The PDK used here is IHP SG13G2 with a modified .lib file: the timing, capacitance and power values were changed, while the .lef, .gds and wire RC files are unchanged. All results below are for the modified .lib, and differ from what the original PDK gives.

<file path="config.mk">
export PLATFORM = ihp-sg13g2
export DESIGN_NAME = stack_ctrl_flat
export DESIGN_NICKNAME = d
export VERILOG_FILES = /design/src/rtl/stack_ctrl_if.sv /design/src/rtl/stack_ctrl.sv /design/src/flat_wrapper.sv
export SDC_FILE = /design/constraint.sdc
export NUM_CORES = 1
export LEC_CHECK = 0
export ABC_AREA = 1
export BUFFER_PORTS_ARGS = -buffer_cell sg13g2_buf_2
export CELL_PAD_IN_SITES_DETAIL_PLACEMENT = 0
export CELL_PAD_IN_SITES_GLOBAL_PLACEMENT = 2
export CORE_MARGIN = 25
export CORE_UTILIZATION = 28
export CTS_CLUSTER_DIAMETER = 200
export DETAILED_ROUTE_END_ITERATION = 8
export LIB_FILES = /design/modified/sg13g2_stdcell_typ_1p20V_25C.lib
export PLACE_DENSITY = 0.89
export SKIP_CTS_REPAIR_TIMING = 1
export SLEW_MARGIN = 20
export SYNTH_ARGS = -nofsm -noshare
export SYNTH_HDL_FRONTEND = slang
export SYNTH_SLANG_ARGS = --single-unit
export TNS_END_PERCENT = 100
</file>
<file path="constraint.sdc">
create_clock -name clk -period 2.43 [get_ports clk]
set_input_delay 0.243 -clock clk [delete_from_list [all_inputs] [get_ports clk]]
set_output_delay 0.243 -clock clk [all_outputs]
set_load 0.05 [all_outputs]
</file>
<file path="src/rtl/stack_ctrl_if.sv">
// Request/response handshake between the control unit (master) and the
// stack sequencer (slave).
interface stack_ctrl_if;
  logic        req_valid;
  logic [1:0]  req_op;
  logic [15:0] req_data;
  logic        req_ready;
  logic        rsp_valid;
  logic [15:0] rsp_data;
  logic        err_overflow;
  logic        err_underflow;

  modport master (
    output req_valid, req_op, req_data,
    input  req_ready, rsp_valid, rsp_data, err_overflow, err_underflow
  );

  modport slave (
    input  req_valid, req_op, req_data,
    output req_ready, rsp_valid, rsp_data, err_overflow, err_underflow
  );
endinterface

</file>
<file path="src/rtl/stack_ctrl.sv">
// Stack sequencer: runs one PUSH/POP/PEEK at a time, ordering memory strobes
// and SP inc/dec, and rejects overflow/underflow without touching SP or memory.
module stack_ctrl #(
  parameter logic [15:0] SP_TOP    = 16'h01FF,
  parameter logic [15:0] SP_BOTTOM = 16'h0100
) (
  input  logic        clk,
  input  logic        rst,
  stack_ctrl_if.slave bus,
  input  logic [15:0] sp_in,
  output logic        sp_inc,
  output logic        sp_dec,
  output logic [15:0] mem_addr,
  output logic        mem_wr,
  output logic        mem_rd,
  output logic [15:0] mem_wdata,
  input  logic [15:0] mem_rdata,
  output logic        empty,
  output logic        full
);

  typedef enum logic [2:0] {
    IDLE  = 3'd0,
    WRITE = 3'd1,
    READ  = 3'd2,
    WAIT  = 3'd3,
    ACK   = 3'd4
  } state_e;

  localparam logic [1:0] OP_NOP  = 2'b00;
  localparam logic [1:0] OP_PUSH = 2'b01;
  localparam logic [1:0] OP_POP  = 2'b10;

  state_e      state_q, state_d;
  logic [1:0]  op_q, op_d;
  logic [15:0] data_q, data_d;
  logic        ovf_q, ovf_d;
  logic        udf_q, udf_d;
  logic [15:0] rdata_q, rdata_d;
  logic        accept_s;

  assign empty    = (sp_in == SP_TOP);
  assign full     = (sp_in < SP_BOTTOM);
  assign accept_s = (state_q == IDLE) && bus.req_valid;

  // State and captured-request registers with synchronous active-low reset.
  always_ff @(posedge clk) begin
    if (!rst) begin
      state_q <= IDLE;
      op_q    <= 2'b00;
      data_q  <= 16'h0000;
      ovf_q   <= 1'b0;
      udf_q   <= 1'b0;
      rdata_q <= 16'h0000;
    end else begin
      state_q <= state_d;
      op_q    <= op_d;
      data_q  <= data_d;
      ovf_q   <= ovf_d;
      udf_q   <= udf_d;
      rdata_q <= rdata_d;
    end
  end

  // Next-state logic; empty/full are judged only at acceptance.
  always_comb begin
    state_d = state_q;
    op_d    = op_q;
    data_d  = data_q;
    ovf_d   = ovf_q;
    udf_d   = udf_q;
    rdata_d = rdata_q;
    case (state_q)
      IDLE: begin
        if (accept_s) begin
          op_d   = bus.req_op;
          data_d = bus.req_data;
          ovf_d  = 1'b0;
          udf_d  = 1'b0;
          case (bus.req_op)
            OP_NOP: begin
              state_d = ACK;
            end
            OP_PUSH: begin
              if (full) begin
                ovf_d   = 1'b1;
                state_d = ACK;
              end else begin
                state_d = WRITE;
              end
            end
            default: begin
              if (empty) begin
                udf_d   = 1'b1;
                state_d = ACK;
              end else begin
                state_d = READ;
              end
            end
          endcase
        end else begin
          state_d = IDLE;
        end
      end
      WRITE: begin
        rdata_d = 16'h0000;
        state_d = IDLE;
      end
      READ: begin
        state_d = WAIT;
      end
      WAIT: begin
        rdata_d = mem_rdata;
        state_d = IDLE;
      end
      ACK: begin
        rdata_d = 16'h0000;
        state_d = IDLE;
      end
      default: begin
        state_d = IDLE;
      end
    endcase
  end

  // State-decoded strobes; rsp_data holds the last result between responses.
  always_comb begin
    bus.req_ready     = 1'b0;
    bus.rsp_valid     = 1'b0;
    bus.rsp_data      = rdata_q;
    bus.err_overflow  = 1'b0;
    bus.err_underflow = 1'b0;
    sp_inc            = 1'b0;
    sp_dec            = 1'b0;
    mem_addr          = 16'h0000;
    mem_wr            = 1'b0;
    mem_rd            = 1'b0;
    mem_wdata         = 16'h0000;
    case (state_q)
      IDLE: begin
        bus.req_ready = 1'b1;
      end
      WRITE: begin
        mem_wr        = 1'b1;
        mem_addr      = sp_in;
        mem_wdata     = data_q;
        sp_dec        = 1'b1;
        bus.rsp_valid = 1'b1;
        bus.rsp_data  = 16'h0000;
      end
      READ: begin
        mem_rd   = 1'b1;
        mem_addr = sp_in + 16'd1;
      end
      WAIT: begin
        bus.rsp_valid = 1'b1;
        bus.rsp_data  = mem_rdata;
        sp_inc        = (op_q == OP_POP);
      end
      ACK: begin
        bus.rsp_valid     = 1'b1;
        bus.rsp_data      = 16'h0000;
        bus.err_overflow  = ovf_q;
        bus.err_underflow = udf_q;
      end
      default: begin
        bus.req_ready = 1'b0;
      end
    endcase
  end

endmodule
</file>
<file path="src/flat_wrapper.sv">
// flat-port wrapper written by rule: the top's interface ports become plain ports
module stack_ctrl_flat 
#(
  parameter logic [15:0] SP_TOP    = 16'h01FF,
  parameter logic [15:0] SP_BOTTOM = 16'h0100
)
  (clk, rst, sp_in, sp_inc, sp_dec, mem_addr, mem_wr, mem_rd, mem_wdata, mem_rdata, empty, full, bus_req_valid, bus_req_op, bus_req_data, bus_req_ready, bus_rsp_valid, bus_rsp_data, bus_err_overflow, bus_err_underflow);
  stack_ctrl_if bus_i ();
  input  logic clk;
  input  logic rst;
  input  logic [15:0] sp_in;
  output logic sp_inc;
  output logic sp_dec;
  output logic [15:0] mem_addr;
  output logic mem_wr;
  output logic mem_rd;
  output logic [15:0] mem_wdata;
  input  logic [15:0] mem_rdata;
  output logic empty;
  output logic full;
  input wire logic [$bits(bus_i.req_valid)-1:0] bus_req_valid;
  input wire logic [$bits(bus_i.req_op)-1:0] bus_req_op;
  input wire logic [$bits(bus_i.req_data)-1:0] bus_req_data;
  output wire logic [$bits(bus_i.req_ready)-1:0] bus_req_ready;
  output wire logic [$bits(bus_i.rsp_valid)-1:0] bus_rsp_valid;
  output wire logic [$bits(bus_i.rsp_data)-1:0] bus_rsp_data;
  output wire logic [$bits(bus_i.err_overflow)-1:0] bus_err_overflow;
  output wire logic [$bits(bus_i.err_underflow)-1:0] bus_err_underflow;
  assign bus_i.req_valid = bus_req_valid;
  assign bus_i.req_op = bus_req_op;
  assign bus_i.req_data = bus_req_data;
  assign bus_req_ready = bus_i.req_ready;
  assign bus_rsp_valid = bus_i.rsp_valid;
  assign bus_rsp_data = bus_i.rsp_data;
  assign bus_err_overflow = bus_i.err_overflow;
  assign bus_err_underflow = bus_i.err_underflow;
  stack_ctrl #(.SP_TOP(SP_TOP), .SP_BOTTOM(SP_BOTTOM)) u_core (.clk(clk), .rst(rst), .bus(bus_i), .sp_in(sp_in), .sp_inc(sp_inc), .sp_dec(sp_dec), .mem_addr(mem_addr), .mem_wr(mem_wr), .mem_rd(mem_rd), .mem_wdata(mem_wdata), .mem_rdata(mem_rdata), .empty(empty), .full(full));
endmodule
</file>
<file path="ihp-sg13g2_excerpts/config.mk">
# Some lines of ihp-sg13g2/config.mk
# The design's config.mk overrides what is set with ?=.
export DONT_USE_CELLS += \
sg13g2_lgcp_1 \
sg13g2_sighold \
sg13g2_slgcp_1 \
sg13g2_dfrbp_2
export CORE_MARGIN ?= 17.5
export PLACE_DENSITY ?= 0.65
export MIN_ROUTING_LAYER    ?= Metal2
export MAX_ROUTING_LAYER    ?= Metal5
</file>
<file path="ihp-sg13g2_excerpts/tech.lef">
# Some lines of ihp-sg13g2/lef/sg13g2_tech.lef
LAYER Metal1
  TYPE ROUTING ;
  DIRECTION HORIZONTAL ;
  PITCH 0.42 ;
  WIDTH 0.16 ;
END Metal1
LAYER Metal2
  TYPE ROUTING ;
  DIRECTION VERTICAL ;
  PITCH 0.48 ;
  WIDTH 0.20 ;
END Metal2
LAYER Metal3
  TYPE ROUTING ;
  DIRECTION HORIZONTAL ;
  PITCH 0.42 ;
  WIDTH 0.20 ;
END Metal3
LAYER Metal4
  TYPE ROUTING ;
  DIRECTION VERTICAL ;
  PITCH 0.48 ;
  WIDTH 0.20 ;
END Metal4
LAYER Metal5
  TYPE ROUTING ;
  DIRECTION HORIZONTAL ;
  PITCH 0.42 ;
  WIDTH 0.20 ;
END Metal5
# Some lines of ihp-sg13g2/lef/sg13g2_stdcell.lef
SITE CoreSite
  CLASS CORE ;
  SIZE 0.48 BY 3.78 ;
END CoreSite
</file>
<file path="ihp-sg13g2_excerpts/setRC.tcl">
# Some lines of ihp-sg13g2/setRC.tcl
# kohm/um and pF/um, for estimates until the routed wires are extracted.
set_layer_rc -layer Metal2 -resistance 2.53519E-03 -capacitance 1.69121E-04
set_layer_rc -layer Metal3 -resistance 1.54329E-03 -capacitance 1.82832E-04
set_layer_rc -layer Metal4 -resistance 6.31424E-04 -capacitance 1.66454E-04
set_layer_rc -layer Metal5 -resistance 6.84051E-04 -capacitance 8.57431E-05
set_wire_rc -signal -resistance 2.07259E-03 -capacitance 1.73072E-04
set_wire_rc -clock -resistance 2.48603E-03 -capacitance 1.44812E-04
</file>
<file path="ihp-sg13g2_excerpts/modified/cells.lib">
/* modified .lib (not the original values) */
/* An excerpt, not the whole library; the values are the modified ones that the flow read. Cells:
   for some kinds of gate, the type with the most instances after synthesis of the first run. Some
   cells of the worst setup path after layout of the first run are included. Some of that path's
   arcs have their delay table, with only the index points near the path's slews and loads. Where
   several tables fit an arc's edges, the slowest sets its delay; tables that set no delay on this
   path are left out. Further tables are examples, with their first few index points only.
   Everything else is left out. */
/* /design/modified/sg13g2_stdcell_typ_1p20V_25C.lib (modified) */
library (sg13g2_stdcell_typ_1p20V_25C) {
  delay_model : table_lookup;
  capacitive_load_unit (1,pf);
  leakage_power_unit : "1pW";
  time_unit : "1ns";
  voltage_unit : "1V";
  nom_voltage : 1.2;
  power_lut_template (POWER_7x7ds1) {
    variable_1 : input_transition_time;
    variable_2 : total_output_net_capacitance;
  }
  lu_table_template (TIMING_DELAY_7x7ds1) {
    variable_1 : input_net_transition;
    variable_2 : total_output_net_capacitance;
  }
  power_lut_template (passive_POWER_7x1ds1) {
    variable_1 : input_transition_time;
  }
  cell (sg13g2_a21oi_1) {
    area : 9.072;
    cell_leakage_power : 103.029;
    pin (Y) {
      direction : "output";
      function : "!((A1*A2)+B1)";
      timing () {
        related_pin : "A1";
        timing_sense : negative_unate;
        timing_type : combinational;
        cell_rise (TIMING_DELAY_7x7ds1) {
          index_1 ("0.0186, 0.0966, 0.174");
          index_2 ("0.001, 0.0234, 0.039");
          values ( \
            "0.0539467, 0.205508, 0.309046", \
            "0.083545, 0.242836, 0.346862", \
            "0.0997471, 0.27422, 0.379569" \
          );
        }
      }
    }
    pin (A1) {
      direction : "input";
      capacitance : 0.00304406;
      rise_capacitance : 0.00301578;
      fall_capacitance : 0.00307234;
    }
    pin (A2) {
      direction : "input";
      capacitance : 0.00307998;
      rise_capacitance : 0.00312678;
      fall_capacitance : 0.00303319;
    }
    pin (B1) {
      direction : "input";
      capacitance : 0.00290707;
      rise_capacitance : 0.00297829;
      fall_capacitance : 0.00283587;
    }
  }
  cell (sg13g2_and2_1) {
    area : 9.072;
    cell_leakage_power : 108.712;
    pin (X) {
      direction : "output";
      function : "(A*B)";
      timing () {
        related_pin : "A";
        timing_sense : positive_unate;
        timing_type : combinational;
        cell_rise (TIMING_DELAY_7x7ds1) {
          index_1 ("0.0186, 0.0966, 0.174");
          index_2 ("0.001, 0.0234, 0.039");
          values ( \
            "0.0828719, 0.168853, 0.223481", \
            "0.123109, 0.210306, 0.26484", \
            "0.149514, 0.237744, 0.29256" \
          );
        }
      }
    }
    pin (A) {
      direction : "input";
      capacitance : 0.0033816;
      rise_capacitance : 0.00338401;
      fall_capacitance : 0.00337918;
    }
    pin (B) {
      direction : "input";
      capacitance : 0.00337304;
      rise_capacitance : 0.00344403;
      fall_capacitance : 0.00330204;
    }
  }
  cell (sg13g2_buf_1) {
    area : 7.2576;
    cell_leakage_power : 136.793;
    pin (X) {
      direction : "output";
      function : "A";
    }
    pin (A) {
      direction : "input";
      capacitance : 0.00239919;
      rise_capacitance : 0.00243029;
      fall_capacitance : 0.00236809;
    }
  }
  cell (sg13g2_buf_4) {
    area : 14.5152;
    pin (X) {
      direction : "output";
      function : "A";
      timing () {
        related_pin : "A";
        timing_sense : positive_unate;
        timing_type : combinational;
        cell_rise (TIMING_DELAY_7x7ds1) {
          index_1 ("0.0186, 0.0966");
          index_2 ("0.001, 0.0936");
          values ( \
            "0.0984992, 0.203596", \
            "0.156461, 0.263202" \
          );
        }
      }
    }
    pin (A) {
      direction : "input";
      capacitance : 0.00392428;
      rise_capacitance : 0.00409075;
      fall_capacitance : 0.00375782;
    }
  }
  cell (sg13g2_dfrbpq_1) {
    area : 48.9888;
    cell_leakage_power : 387.992;
    pin (Q) {
      direction : "output";
      function : "IQ";
      timing () {
        related_pin : "CLK";
        timing_sense : non_unate;
        timing_type : rising_edge;
        cell_rise (TIMING_DELAY_7x7ds1) {
          index_1 ("0.0186, 0.0966, 0.174");
          index_2 ("0.001, 0.0234, 0.039");
          values ( \
            "0.214147, 0.303532, 0.362875", \
            "0.26562, 0.355792, 0.415294", \
            "0.300786, 0.390793, 0.450279" \
          );
        }
      }
    }
    pin (CLK) {
      direction : "input";
      capacitance : 0.0034621;
      rise_capacitance : 0.00371169;
      fall_capacitance : 0.00317091;
      internal_power () {
        rise_power (passive_POWER_7x1ds1) {
          index_1 ("0.0186, 0.0966");
          values ( \
            "0.0082851, 0.00799537" \
          );
        }
      }
    }
    pin (D) {
      direction : "input";
      capacitance : 0.00177452;
      rise_capacitance : 0.00176191;
      fall_capacitance : 0.00178715;
    }
    pin (RESET_B) {
      direction : "input";
      capacitance : 0.00635832;
      rise_capacitance : 0.00637074;
      fall_capacitance : 0.00634798;
    }
    ff (IQ,IQN) {
      clear : "RESET_B'";
      clocked_on : "CLK";
      next_state : "D";
    }
  }
  cell (sg13g2_inv_1) {
    area : 5.4432;
    cell_leakage_power : 81.2741;
    pin (Y) {
      direction : "output";
      function : "!(A)";
      internal_power () {
        related_pin : "A";
        rise_power (POWER_7x7ds1) {
          index_1 ("0.0186, 0.0966");
          index_2 ("0.001, 0.0234, 0.039");
          values ( \
            "0.00135135, 0.00173775, 0.00173244", \
            "0.00135095, 0.00152266, 0.00159088" \
          );
        }
      }
    }
    pin (A) {
      direction : "input";
      capacitance : 0.0030395;
      rise_capacitance : 0.00309435;
      fall_capacitance : 0.00298465;
    }
  }
  cell (sg13g2_inv_2) {
    area : 7.2576;
    pin (Y) {
      direction : "output";
      function : "!(A)";
      timing () {
        related_pin : "A";
        timing_sense : negative_unate;
        timing_type : combinational;
        cell_fall (TIMING_DELAY_7x7ds1) {
          index_1 ("0.174, 0.3294, 0.6408");
          index_2 ("0.001, 0.0468");
          values ( \
            "0.0438214, 0.154214", \
            "0.0550115, 0.205914", \
            "0.0701723, 0.282316" \
          );
        }
      }
    }
    pin (A) {
      direction : "input";
      capacitance : 0.00601537;
      rise_capacitance : 0.00612298;
      fall_capacitance : 0.00590775;
    }
  }
  cell (sg13g2_nand2_1) {
    area : 7.2576;
    cell_leakage_power : 82.8705;
    pin (Y) {
      direction : "output";
      function : "!(A*B)";
    }
    pin (A) {
      direction : "input";
      capacitance : 0.00343426;
      rise_capacitance : 0.00348389;
      fall_capacitance : 0.00338462;
    }
    pin (B) {
      direction : "input";
      capacitance : 0.00354396;
      rise_capacitance : 0.00368428;
      fall_capacitance : 0.00340364;
    }
  }
  cell (sg13g2_nand2_2) {
    area : 10.8864;
    pin (Y) {
      direction : "output";
      function : "!(A*B)";
      timing () {
        related_pin : "B";
        timing_sense : negative_unate;
        timing_type : combinational;
        cell_fall (TIMING_DELAY_7x7ds1) {
          index_1 ("0.0186, 0.0966");
          index_2 ("0.001, 0.0468");
          values ( \
            "0.060707, 0.241065", \
            "0.103813, 0.307977" \
          );
        }
      }
    }
    pin (A) {
      direction : "input";
      capacitance : 0.00665403;
      rise_capacitance : 0.00676422;
      fall_capacitance : 0.00654385;
    }
    pin (B) {
      direction : "input";
      capacitance : 0.00679862;
      rise_capacitance : 0.00708325;
      fall_capacitance : 0.006514;
    }
  }
  cell (sg13g2_nor2_1) {
    area : 7.2576;
    cell_leakage_power : 93.7036;
    pin (Y) {
      direction : "output";
      function : "!(A+B)";
      internal_power () {
        related_pin : "B";
        rise_power (POWER_7x7ds1) {
          index_1 ("0.0186, 0.0966, 0.174");
          index_2 ("0.001, 0.0234, 0.039");
          values ( \
            "0.00176056, 0.00208986, 0.00209184", \
            "0.00169482, 0.00189022, 0.00191822", \
            "0.00181627, 0.00187279, 0.0018878" \
          );
        }
      }
    }
    pin (A) {
      direction : "input";
      capacitance : 0.0040137;
      rise_capacitance : 0.00397608;
      fall_capacitance : 0.00405132;
    }
    pin (B) {
      direction : "input";
      capacitance : 0.00385316;
      rise_capacitance : 0.00395046;
      fall_capacitance : 0.00375585;
    }
  }
  cell (sg13g2_nor4_2) {
    area : 21.7728;
    pin (Y) {
      direction : "output";
      function : "!(A+B+C+D)";
      timing () {
        related_pin : "D";
        timing_sense : negative_unate;
        timing_type : combinational;
        cell_rise (TIMING_DELAY_7x7ds1) {
          index_1 ("0.0186, 0.0966, 0.174");
          index_2 ("0.001, 0.0468");
          values ( \
            "0.0740964, 0.404498", \
            "0.102979, 0.434982", \
            "0.124248, 0.467475" \
          );
        }
      }
    }
    pin (A) {
      direction : "input";
      capacitance : 0.00760172;
      rise_capacitance : 0.0075139;
      fall_capacitance : 0.00768953;
    }
    pin (B) {
      direction : "input";
      capacitance : 0.00754665;
      rise_capacitance : 0.00752375;
      fall_capacitance : 0.00756954;
    }
    pin (C) {
      direction : "input";
      capacitance : 0.00748712;
      rise_capacitance : 0.0075242;
      fall_capacitance : 0.00745004;
    }
    pin (D) {
      direction : "input";
      capacitance : 0.00730484;
      rise_capacitance : 0.00754866;
      fall_capacitance : 0.00706102;
    }
  }
  cell (sg13g2_o21ai_1) {
    area : 9.072;
    cell_leakage_power : 84.8488;
    pin (Y) {
      direction : "output";
      function : "!((A1+A2)*B1)";
      timing () {
        related_pin : "B1";
        timing_sense : negative_unate;
        timing_type : combinational;
        when : "(!A1 * A2)";
        cell_rise (TIMING_DELAY_7x7ds1) {
          index_1 ("0.0186, 0.0966, 0.174");
          index_2 ("0.001, 0.0234");
          values ( \
            "0.0262113, 0.103863", \
            "0.049992, 0.147256", \
            "0.0625123, 0.18345" \
          );
        }
      }
    }
    pin (A1) {
      direction : "input";
      capacitance : 0.00418072;
      rise_capacitance : 0.00429558;
      fall_capacitance : 0.00406586;
    }
    pin (A2) {
      direction : "input";
      capacitance : 0.00414234;
      rise_capacitance : 0.00437415;
      fall_capacitance : 0.00391054;
    }
    pin (B1) {
      direction : "input";
      capacitance : 0.00397994;
      rise_capacitance : 0.00409153;
      fall_capacitance : 0.00386835;
    }
  }
  cell (sg13g2_tiehi) {
    area : 7.2576;
    cell_leakage_power : 59.8081;
    pin (L_HI) {
      direction : "output";
      function : "1";
    }
  }
}
</file>
# results with the modified .lib
---- Cells and area after synthesis of the first run, for the excerpt's cell types ----
instances and area
  library cell     count  area of all instances (um^2)
  inv_1            75     408.2
  nor2_1           47     341.1
  dfrbpq_1         39     1910.6
  a21oi_1          31     281.2
  o21ai_1          23     208.7
  buf_1            13     94.3
  nand2_1          6      43.5
  nor4_2           4      87.1
  nand2_2          3      32.7
  and2_1           3      27.2
  inv_2            3      21.8
  tiehi            1      7.3
  other types (9)  57     574.3
  total            305    4038.0

---- Worst setup path after layout of the first run, arc by arc ----
Loads are pin plus wire capacitance. Wire resistance can move a delay away from a plain table lookup.
launch
  path type ............................... input port to output port
  input arrival ........................... 0.2430 ns
arc by arc
  library cell  arc      transitions   wire delay to the input (ns)  input transition (ns)  load (pF)  arc delay (ns)  arrival at the output (ns)
  buf_4         A -> X   rise -> rise  0.0001                        0.0001                 0.0277     0.1148          0.3579
  nand2_2       B -> Y   rise -> fall  0.0004                        0.0588                 0.0148     0.1411          0.4994
  nor4_2        D -> Y   fall -> rise  0.0001                        0.1140                 0.0095     0.1699          0.6695
  inv_2         A -> Y   rise -> fall  0.0000                        0.1780                 0.0169     0.0826          0.7521
  nor4_2        D -> Y   fall -> rise  0.0002                        0.0593                 0.0112     0.1629          0.9151
  inv_2         A -> Y   rise -> fall  0.0001                        0.1814                 0.0139     0.0758          0.9911
  nor4_2        D -> Y   fall -> rise  0.0002                        0.0537                 0.0197     0.2219          1.2132
  nand2_2       A -> Y   rise -> fall  0.0002                        0.2591                 0.0116     0.1957          1.4091
  nor4_2        D -> Y   fall -> rise  0.0001                        0.1462                 0.0124     0.2012          1.6103
  nand2_2       A -> Y   rise -> fall  0.0001                        0.2036                 0.0051     0.1398          1.7503
  o21ai_1       B1 -> Y  fall -> rise  0.0000                        0.1025                 0.0102     0.0918          1.8421
  buf_8         A -> X   rise -> rise  0.0001                        0.1345                 0.0526     0.1754          2.0176
end of the path
  data arrival time ....................... 2.0184 ns
  data required time ...................... 2.1870 ns
  slack ................................... 0.1686 ns

# results with the modified .lib
==> metrics.md, run 1 <==
| Metric | Value |
|---|---|
| Status | finished, final reports clean |
| Synthesized flop and latch total | 39 |
| Min Tclk post-route | about 2300 ps |
| Max Clk Rate | around 0.44 GHz |
| Post-route ant nets | 0 |
| Max Root-Sink Buffers | 2 |
| Avg WL per Cell | approximately 23 um |
| Initial DRC count | 85 |
| Routed vias/inst | between 4 and 5 |
| Syn avg cell area | 13.2 sq um |
| First-pass GRT wire length | between 15000 and 20000 um |
| Metal3 WL | about 5300 um |
| Final Skew | roughly 3.7 ps |
| CP delay by family, top | simple AND/OR/NAND/NOR gates |
| Actual slew at the worst max-slew pin | between 300 and 400 ps |
| Worst path buffer plus inverter count | 4 |
| GRT Util Overall | 4.93% |
| Ranking of synthesized cells by area | dfrbpq_1 47%, inv_1 10%, nor2_1 8.4%, a21oi_1 7.0%, a22oi_1 5.9% |
| WHS | between 100 and 150 ps |
| Initial antenna violation count | 0 |
| WP data arrival | 2020 ps |
| Max-fanout violation count | 0 |
| CP peak stage delay | approximately 220 ps |
| Req. time, crit path | between 2000 and 2500 ps |
| CP max-delay cell | nor4_2 |
| Routability cong. | about 0.56 |
| Num CTS Buffers | 9 |
| Die Wd | 170 um |
| Max_slew headroom | between 80% and 90% |
| CTS tree | built |
| Distinct cells, synth | 21 |
| DRC viols | 0 |
| Clock root cell | buf_4 |
| PnR worst setup slack | ~170 ps |
| Crit Path Max Fanout | 5 |
| WL final | between 10000 and 15000 um |
| FF-to-FF path depth | 8 |
| R2R Setup Slk | 610 ps |
| Final Hold Vio Count | 0 |
| Max cap viols | 0 |
| Hold path depth | 3 |
| Post-synthesis sequential area ratio | between 40% and 50% |
| WL Metal4 | 21 um |
| Crit-path most repeated cell | nor4_2 |
| Wire length on Metal2 | 5380 um |
| Multi-input logic area | between 1500 and 2000 sq um |
| Clock transition at path regs | approximately 60 ps |
| GRT overflow | 0 |
| HP Class | in -> reg |
| Pwr/cell area | between 200 and 250 nW/um^2 |
| Chip height | about 170 um |
| Initial Utilization | between 20% and 30% |
| P_leak | between 500 and 600 nW |
| Fillers | 965 |
| Clk Latency, worst-skew pair | approximately 340 ps |
| Mapped cell area | between 4000 and 5000 sq um |
| DIE AREA | roughly 29000 sq um |
| Ports | 111 |
| CP Class | in -> out |
| Core ar. | 14000 sq um |
| Peak supply drop | 2300 uV |
| Area Growth Syn to Fin | 38.0% |
| DP HPWL | roughly 9100 um |
| Via count | 2286 |
| Startpoint class of the critical path | input pin |
| CTS sink cnt | 39 |
| Tapcells | 0 |
| Register area | about 1900 sq um |
| Post-synth top area share | a little under half |
| Vias in the first global route | approximately 2400 |
| Dominant cell type by area after synthesis | dfrbpq_1 |
| Levels on crit path | 12 |
| Ant. Diodes | 0 |
| Period utilization | 93.1% |
| Layout cell share with drive strength beyond 1 | about 28% |
| Layout Nets | between 500 and 600 |
| Largest net degree at the start of global routing | 9 |
| Worst slack, placed | between 90 and 100 ps |
| Count of pins over their slew limit | 0 |
| Syn. warnings | 1 |
| Cells after synthesis | about 310 |
| Crit path cell chain | buf_4 > nand2_2 > nor4_2 > inv_2 > nor4_2 > inv_2 > nor4_2 > nand2_2 > nor4_2 > nand2_2 > o21ai_1 > buf_8 |
| TritonRoute pass-1 iters | 4 |
| CP endpoint kind | output pin |
| Num rows | 31 |
| H-Tree Level Count | 3 |
| Input/output buffers | 110 |
| Setup violators final | 0 |
==> kinds of logic (layout without fill, tap and decap cells) <==
kind of cell    count (synthesis)  count (layout)  synth area share [%]
flops                          39              39                  47.3
compound gates                 76              76                  18.0
simple gates                   98              98                  21.5
buf+inv                        91             221                  13.0
other cells                     1              39                 0.180
==> metrics by stage <==
step           utilization (%)  instance area (sq um)  total power, W  setup TNS [ps]  cells
3_5_place_dp              38.4                   5380        0.000961               0    462
6_report                  39.8                   5570         0.00119               0    473
4_1_cts                   39.4                   5520         0.00120               0    472
5_1_grt                   39.8                   5570         0.00126           -2.13    473
2_1_floorplan                -                   4310        0.000881               0    343
3_3_place_gp              38.4                   5380        0.000960               0    462
==> routing by layer <==
layer   global-route usage [%]  vias up  share of wire (%)
Metal1                       -     1291                  -
Metal2                    11.4      986                 50
Metal3                    8.61        9                 49
Metal4                       0        0               0.20
Metal5                       0        -                  0
==> worst min-delay path, stage by stage <==
cell and delay (ps):
buf_2 80, inv_1 30, a21oi_1 50
==> worst paths after layout <==
check / to / from
worst max-delay path: mem_addr[15] / sp_in[0]
worst min-delay path: u_core.data_q[5] / bus_req_data[5]
worst max register to register: u_core.data_q[13] / u_core.state_q[2]
worst min register to register: u_core.op_q[1] / u_core.op_q[1]
==> where the power goes <==
part | internal, W | switching, W
clock network | 0.0000780 | 0.000164
registers | 0.000683 | 0.0000137
logic | 0.0000587 | 0.000197
==> flip-flops by register name, summed over array words and instances (netlist names) <==
signal and count:
u_core.state_q 3, u_core.rdata_q 16, u_core.data_q 16, u_core.ovf_q 1, u_core.udf_q 1, u_core.op_q 2
==> cell usage in the layout (no fill, tap or decap), types with 2 or more instances in the layout <==
cell type  synthesis  routed
nor4_2             4       4
o21ai_1           23      23
dfrbpq_1          39      39
nor2_1            47      47
buf_2              0     108
buf_4              0      11
nand2_1            6       6
inv_1             75      75
tiehi              1      39
nor4_1             3       3
a21oi_1           31      30
buf_1             13      22
a22oi_1           22      22
and2_1             3       3
nand2_2            3       3
inv_2              3       3
buf_8              0       2
nor3_1             9       9
nor2b_1           18      18
==> cell type report <==
type | count | share of cell area (%)
clock buffers | 10 | 2.61
inverters | 78 | 7.72
multi-input cells | 174 | 28.8
flip-flops and latches | 39 | 34.3
tie cells | 39 | 5.08
repair buffers | 133 | 21.6
==> synthesized netlist by cell type <==
cell type / count
nor4_2: 4
o21ai_1: 23
nand2b_1: 1
tiehi: 1
nor3_1: 9
and3_1: 1
inv_2: 3
dfrbpq_1: 39
nor3_2: 1
and2_1: 3
nand3_1: 1
nand2_1: 6
nand4_1: 1
a21oi_1: 31
nor4_1: 3
inv_1: 75
nor2_1: 47
nand2_2: 3
buf_1: 13
a22oi_1: 22
nor2b_1: 18
Note: power is estimated with default switching activity, not from simulation.
==> run 2: changes to the inputs <==
--- a/config.mk
+++ b/config.mk
@@ -7,14 +7,15 @@
 export LEC_CHECK = 0
 export ABC_AREA = 1
 export BUFFER_PORTS_ARGS = -buffer_cell sg13g2_buf_2
+export CAP_MARGIN = 15
 export CELL_PAD_IN_SITES_DETAIL_PLACEMENT = 0
-export CELL_PAD_IN_SITES_GLOBAL_PLACEMENT = 2
+export CELL_PAD_IN_SITES_GLOBAL_PLACEMENT = 1
 export CORE_MARGIN = 25
-export CORE_UTILIZATION = 28
+export CORE_UTILIZATION = 35
 export CTS_CLUSTER_DIAMETER = 200
 export DETAILED_ROUTE_END_ITERATION = 8
 export LIB_FILES = /design/modified/sg13g2_stdcell_typ_1p20V_25C.lib
-export PLACE_DENSITY = 0.89
+export PLACE_DENSITY = 0.87
 export SKIP_CTS_REPAIR_TIMING = 1
 export SLEW_MARGIN = 20
 export SYNTH_ARGS = -nofsm -noshare
# results with the modified .lib
==> run 2 against run 1 <==
  * Cell count up 1.1%
  * Clock-buffer cell count unchanged
  * Highest routed layer unchanged
  * Register-to-register slack worse by 140 ps
  * Sequential power about the same
  * Via count up 1.3%
  * Largest cell class unchanged
  * Clock skew up 0.66 ps
  * Global-route usage up 0.73 points
  * Power about the same
  * Die area down 14%
  * Non-clock buffer count up 5
  * Critical path depth unchanged
==> metrics.md, run 2 (synthesis gave the netlist of run 1 again) <==
| Metric | Value |
|---|---|
| Startpoint class of the critical path | input pin (unchanged) |
| Commonest non-fill, non-tap cell in the layout | buf_2 (unchanged) |
| CTS sink cnt | 39 (unchanged) |
| Status | finished, final reports clean (unchanged) |
| Internal power | 0.000823 W (was 0.000819 W) |
| Metal3 usage | 9.25% (was 8.61%) |
| Register area | 1910 sq um (unchanged) |
| Metal4 usage | 0% (unchanged) |
| CP Class | in -> out (unchanged) |
| Final core utilization | 50.3% (was 39.8%) |
| Via count | 2316 (was 2286) |
| Max-fanout violation count | 0 (unchanged) |
| Chip height | 157 um (was 170 um) |
| Pwr/cell area | 210 nW/um^2 (was 214 nW/um^2) |
| Num CTS Buffers | 9 (unchanged) |
| CP peak stage delay | 260 ps (was 220 ps) |
| Final Hold Vio Count | 0 (unchanged) |
| Busiest grt layer | Metal2 (unchanged) |
| Num rows | 28 (was 31) |
| P_leak | 384 nW (was 555 nW) |
| TritonRoute pass-1 iters | 4 (unchanged) |
| GRT overflow | 0 (unchanged) |
| Ant. Diodes | 0 (unchanged) |
| Crit Path Max Fanout | 3 (was 5) |
| Combinational fraction of design power | 21.6% (was 21.4%) |
| WP data arrival | 2090 ps (was 2020 ps) |
| WL final | 10600 um (was 10700 um) |
| Min Tclk post-route | 2330 ps (was 2260 ps) |
| Actual slew at the worst max-slew pin | 325 ps (was 327 ps) |
| Metal2 usage | 13.9% (was 11.4%) |
| Unrepaired setup endpoints after global routing | true |
| Avg WL per Cell | 22.2 um (was 22.6 um) |
| Count of pins over their slew limit | 0 (unchanged) |
| Peak supply drop | 958 uV (was 2300 uV) |
| Period utilization | 95.9% (was 93.1%) |
| Layout cell share with drive strength beyond 1 | 28.5% (was 28.1%) |
| Routed vias/inst | 4.85 (was 4.83) |
| Crit path cell chain | buf_16 > nand2_2 > nor4_2 > inv_2 > nor4_2 > inv_2 > nor4_2 > nand2_2 > nor4_2 > nand2_2 > o21ai_1 > buf_8 (was buf_4 > nand2_2 > nor4_2 > inv_2 > nor4_2 > inv_2 > nor4_2 > nand2_2 > nor4_2 > nand2_2 > o21ai_1 > buf_8) |
| CTS tree | built (unchanged) |
| Clk Latency, worst-skew pair | 340 ps (about the same) |
| Initial Utilization | 35.8% (was 28.8%) |
| Post-route ant nets | 0 (unchanged) |
| Reg power frac | 58.4% (was 58.3%) |
| Fillers | 712 (was 965) |
| CP endpoint kind | output pin (unchanged) |
| Routability cong. | 0.600 (was 0.562) |
| Max Clk Rate | 0.429 GHz (was 0.442 GHz) |
| Max Root-Sink Buffers | 2 (unchanged) |
| DIE AREA | 24800 sq um (was 28900 sq um) |
| Total power draw | 0.00119 W (about the same) |
| CP delay by family, top | simple AND/OR/NAND/NOR gates (unchanged) |
| Area Growth Syn to Fin | 40.6% (was 38.0%) |
| Multi-input logic area | 1600 sq um (about the same) |
| Layout Nets | 532 (was 527) |
| Max_slew headroom | 87.0% (about the same) |
| H-Tree Level Count | 3 (unchanged) |
| Clock root cell | buf_4 (unchanged) |
| Die Wd | 157 um (was 170 um) |
| Req. time, crit path | 2190 ps (about the same) |
| Ports | 111 (unchanged) |
| HP Class | in -> reg (unchanged) |
| First-pass GRT wire length | 15500 um (was 15800 um) |
| Initial antenna violation count | 0 (unchanged) |
| Core ar. | 11300 sq um (was 14000 sq um) |
| Tapcells | 0 (unchanged) |
| DRC viols | 0 (unchanged) |
| CP max-delay cell | nor4_2 (unchanged) |
| Most frequent cells in the layout | 110 x buf_2, 74 x inv_1, 47 x nor2_1 (was 108 x buf_2, 75 x inv_1, 47 x nor2_1) |
| Net Sw Frac | 31.1% (was 31.4%) |
| Worst path buffer plus inverter count | 4 (unchanged) |
| DP HPWL | 9000 um (was 9090 um) |
| Largest net degree at the start of global routing | 9 (unchanged) |
| Max cap viols | 0 (unchanged) |
| Crit-path most repeated cell | nor4_2 (unchanged) |
| Input/output buffers | 110 (unchanged) |
| Top flop regs | u_core.data_q x16, u_core.rdata_q x16, u_core.state_q x3 (unchanged) |
| Clock transition at path regs | 70 ps (was 60 ps) |
| Vias in the first global route | 2429 (was 2442) |
| Initial DRC count | 56 (was 85) |
| GRT Util Overall | 5.65% (was 4.93%) |
| Final Skew | 4.41 ps (was 3.75 ps) |
| Setup violators final | 0 (unchanged) |
| Clk pwr share | 20.0% (was 20.3%) |
| Sw Pwr | 0.000371 W (was 0.000375 W) |
-- run 2: cell count changes in the layout (fill, tap and decap cells not counted), sizes merged --
cell,delta
buf,+5
-- run 2: power by group through the flow --
stage | clock network (W) | registers (W) | logic [W]
6_report | 0.000239 | 0.000697 | 0.000258
5_1_grt | 0.000275 | 0.000699 | 0.000285
4_1_cts | 0.000253 | 0.000697 | 0.000254
3_5_place_dp | 0 | 0.000709 | 0.000252
3_3_place_gp | 0 | 0.000708 | 0.000250
2_1_floorplan | 0 | 0.000704 | 0.000176
-- run 2: area by class of cell --
cell class	count	share of cell area (%)
clock buffer	10	2.56
inverter	78	7.61
multi-input combinational	174	28.1
sequential	39	33.7
tie	39	4.99
timing repair buffer	138	23.1
-- run 2: worst paths after layout --
check                         start               end  depth (start not counted)  slack (ps)
setup / recovery           sp_in[1]      mem_addr[15]                         12         100
hold / removal      bus_req_data[3]  u_core.data_q[3]                          3         110
setup reg to reg  u_core.state_q[2]  u_core.data_q[5]                          9         470
hold reg to reg    u_core.data_q[6]  u_core.data_q[6]                          2         440
-- run 2: metal layers --
layer / wire length [um] / vias up
Metal4: 84 / 0
Metal5: 0 / -
Metal1: - / 1303
Metal3: 4850 / 14
Metal2: 5670 / 999
-- run 2: worst register-to-register path: stages (launching register included) --
cell and delay [ps]:
dfrbpq_1 280, nor2_1 80, inv_1 60, nor2_1 100
nand2_1 350, inv_1 270, buf_2 260, buf_2 230
o21ai_1 80, a21oi_1 90
-- run 2: through the flow --
step                TNS (ps)  hold slack, ps  area (sq um)  instances  setup WS (ps)
floorplan                  0             368          4310        343            183
global placement           0             413          5390        463            141
detailed placement         0             418          5390        463            112
CTS                        0            89.6          5540        473            106
global route           -79.7            78.8          5680        478          -49.9
finish                     0             107          5680        478            101
==> run 3: changes to the inputs <==
--- a/config.mk
+++ b/config.mk
@@ -8,14 +8,12 @@
 export ABC_AREA = 1
 export BUFFER_PORTS_ARGS = -buffer_cell sg13g2_buf_2
 export CAP_MARGIN = 15
-export CELL_PAD_IN_SITES_DETAIL_PLACEMENT = 0
-export CELL_PAD_IN_SITES_GLOBAL_PLACEMENT = 1
 export CORE_MARGIN = 25
 export CORE_UTILIZATION = 35
 export CTS_CLUSTER_DIAMETER = 200
 export DETAILED_ROUTE_END_ITERATION = 8
 export LIB_FILES = /design/modified/sg13g2_stdcell_typ_1p20V_25C.lib
-export PLACE_DENSITY = 0.87
+export PLACE_DENSITY = 0.68
 export SKIP_CTS_REPAIR_TIMING = 1
 export SLEW_MARGIN = 20
 export SYNTH_ARGS = -nofsm -noshare
# results with the modified .lib
==> run 3 against run 2 <==
  * Fmax is 0.94% lower
  * Highest routed layer is now Metal5
  * Critical endpoint unchanged
  * Worst setup slack worse by 22 ps
  * Critical path depth stayed put
  * Cell count stayed put
==> metrics.md, run 3 (synthesis gave the netlist of run 1 again) <==
| Metric | Value |
|---|---|
| Final Skew | 4.54 ps (was 4.41 ps) |
| Area Growth Syn to Fin | 40.6% (unchanged) |
| Ant. Diodes | 0 (unchanged) |
| Pwr/cell area | 210 nW/um^2 (about the same) |
| Top flop regs | u_core.data_q x16, u_core.rdata_q x16, u_core.state_q x3 (unchanged) |
| Most frequent cells in the layout | 108 x buf_2, 74 x inv_1, 46 x nor2_1 (was 110 x buf_2, 74 x inv_1, 47 x nor2_1) |
| Input/output buffers | 110 (unchanged) |
| GRT overflow | 0 (unchanged) |
| Status | finished, final reports clean (unchanged) |
| Layout Nets | 532 (unchanged) |
| Num rows | 28 (unchanged) |
| Crit Path Max Fanout | 4 (was 3) |
| TritonRoute pass-1 iters | 4 (unchanged) |
| Clock transition at path regs | 60 ps (was 70 ps) |
| DIE AREA | 24800 sq um (unchanged) |
| Max Root-Sink Buffers | 2 (unchanged) |
| Initial antenna violation count | 0 (unchanged) |
| Final Hold Vio Count | 0 (unchanged) |
| WP data arrival | 2110 ps (was 2090 ps) |
| Max Clk Rate | 0.425 GHz (was 0.429 GHz) |
| First-pass GRT wire length | 15700 um (was 15500 um) |
| Avg WL per Cell | 22.0 um (was 22.2 um) |
| PnR worst setup slack | 78.5 ps (was 101 ps) |
| Via count | 2362 (was 2316) |
| Layout cell share with drive strength beyond 1 | 28.2% (was 28.5%) |
| Initial DRC count | 97 (was 56) |
| DRC viols | 0 (unchanged) |
| Largest net degree at the start of global routing | 9 (unchanged) |
| Clock root cell | buf_4 (unchanged) |
| Routability cong. | 0.558 (was 0.600) |
| Max-fanout violation count | 0 (unchanged) |
| Max_slew headroom | 86.9% (was 87.0%) |
| DP HPWL | 8870 um (was 9000 um) |
| Routed vias/inst | 4.94 (was 4.85) |
| Unrepaired setup endpoints after global routing | true (unchanged) |
| Tapcells | 0 (unchanged) |
| Crit Reg-Reg Startpoint | u_core.state_q[2] (unchanged) |
| Chip height | 157 um (unchanged) |
| Max cap viols | 0 (unchanged) |
| WL final | 10500 um (was 10600 um) |
| Hold path startpoint | bus_req_data[15] (was bus_req_data[3]) |
| GRT Util Overall | 5.75% (was 5.65%) |
| Count of pins over their slew limit | 0 (unchanged) |
| Actual slew at the worst max-slew pin | 328 ps (was 325 ps) |
| Peak supply drop | 1830 uV (was 958 uV) |
| Clk Latency, worst-skew pair | 340 ps (about the same) |
| Initial Utilization | 35.8% (unchanged) |
| H-Tree Level Count | 3 (unchanged) |
| Min Tclk post-route | 2350 ps (was 2330 ps) |
| Post-route ant nets | 0 (unchanged) |
| CTS tree | built (unchanged) |
| Req. time, crit path | 2190 ps (about the same) |
| CTS sink cnt | 39 (unchanged) |
| Num CTS Buffers | 9 (unchanged) |
| CP endpoint kind | output pin (unchanged) |
| Commonest non-fill, non-tap cell in the layout | buf_2 (unchanged) |
| Worst slack, placed | 116 ps (was 112 ps) |
| P_leak | 383 nW (was 384 nW) |
| HP Class | in -> reg (unchanged) |
| Startpoint class of the critical path | input pin (unchanged) |
| CP Class | in -> out (unchanged) |
| CP startpoint | sp_in[1] (unchanged) |
| Ports | 111 (unchanged) |
| WHS | 112 ps (was 107 ps) |
| Die Wd | 157 um (unchanged) |
| Setup violators final | 0 (unchanged) |
| Vias in the first global route | 2452 (was 2429) |
| Core ar. | 11300 sq um (unchanged) |
| Period utilization | 96.8% (was 95.9%) |
[run 3: area by class of cell]
| type | count | area [sq um] |
|---|---|---|
| tie cells | 39 | 283 |
| inverters | 78 | 432 |
| multi-input cells | 174 | 1600 |
| clock buffers | 10 | 145 |
| repair buffers | 138 | 1310 |
| flip-flops and latches | 39 | 1910 |
| fillers | 709 | 5600 |
[run 3: per-layer routing]
layer / vias up / wire, um / global-route usage [%]
Metal1: 1304 / - / -
Metal2: 1025 / 5810 / 15.0
Metal3: 29 / 4570 / 8.73
Metal4: 4 / 142 / 0
Metal5: - / 5 / 0
[run 3: final timing paths]
| path | endpoint | slack, ps | cells after the start |
|---|---|---|---|
| worst max-delay path | mem_addr[15] | 80 | 12 |
| worst max register to register | u_core.data_q[1] | 450 | 9 |
| worst min register to register | u_core.op_q[1] | 430 | 2 |
| worst min-delay path | u_core.data_q[15] | 110 | 3 |
[run 3: worst max-delay path: stages]
cell and delay, ps:
buf_16 70, nand2_2 110, nor4_2 200, inv_2 80, nor4_2 180, inv_2 70, nor4_2 260, nand2_2 220
nor4_2 260, nand2_2 160, o21ai_1 80, buf_8 180
[run 3: per-stage QoR]
| step | setup TNS, ps | instances | power [W] | util [%] | instance area (sq um) |
|---|---|---|---|---|---|
| 6_report | 0 | 478 | 0.00119 | 50.3 | 5680 |
| 3_5_place_dp | 0 | 464 | 0.000960 | 47.8 | 5390 |
| 5_1_grt | -72.5 | 478 | 0.00126 | 50.3 | 5680 |
| 2_1_floorplan | 0 | 343 | 0.000881 | - | 4310 |
| 3_3_place_gp | 0 | 464 | 0.000956 | 47.8 | 5390 |
| 4_1_cts | 0 | 474 | 0.00120 | 49.1 | 5540 |
[run 3: power breakdown]
group	switching, W	internal, W
clock network	0.000161	0.0000780
logic	0.000196	0.0000619
registers	0.0000146	0.000683
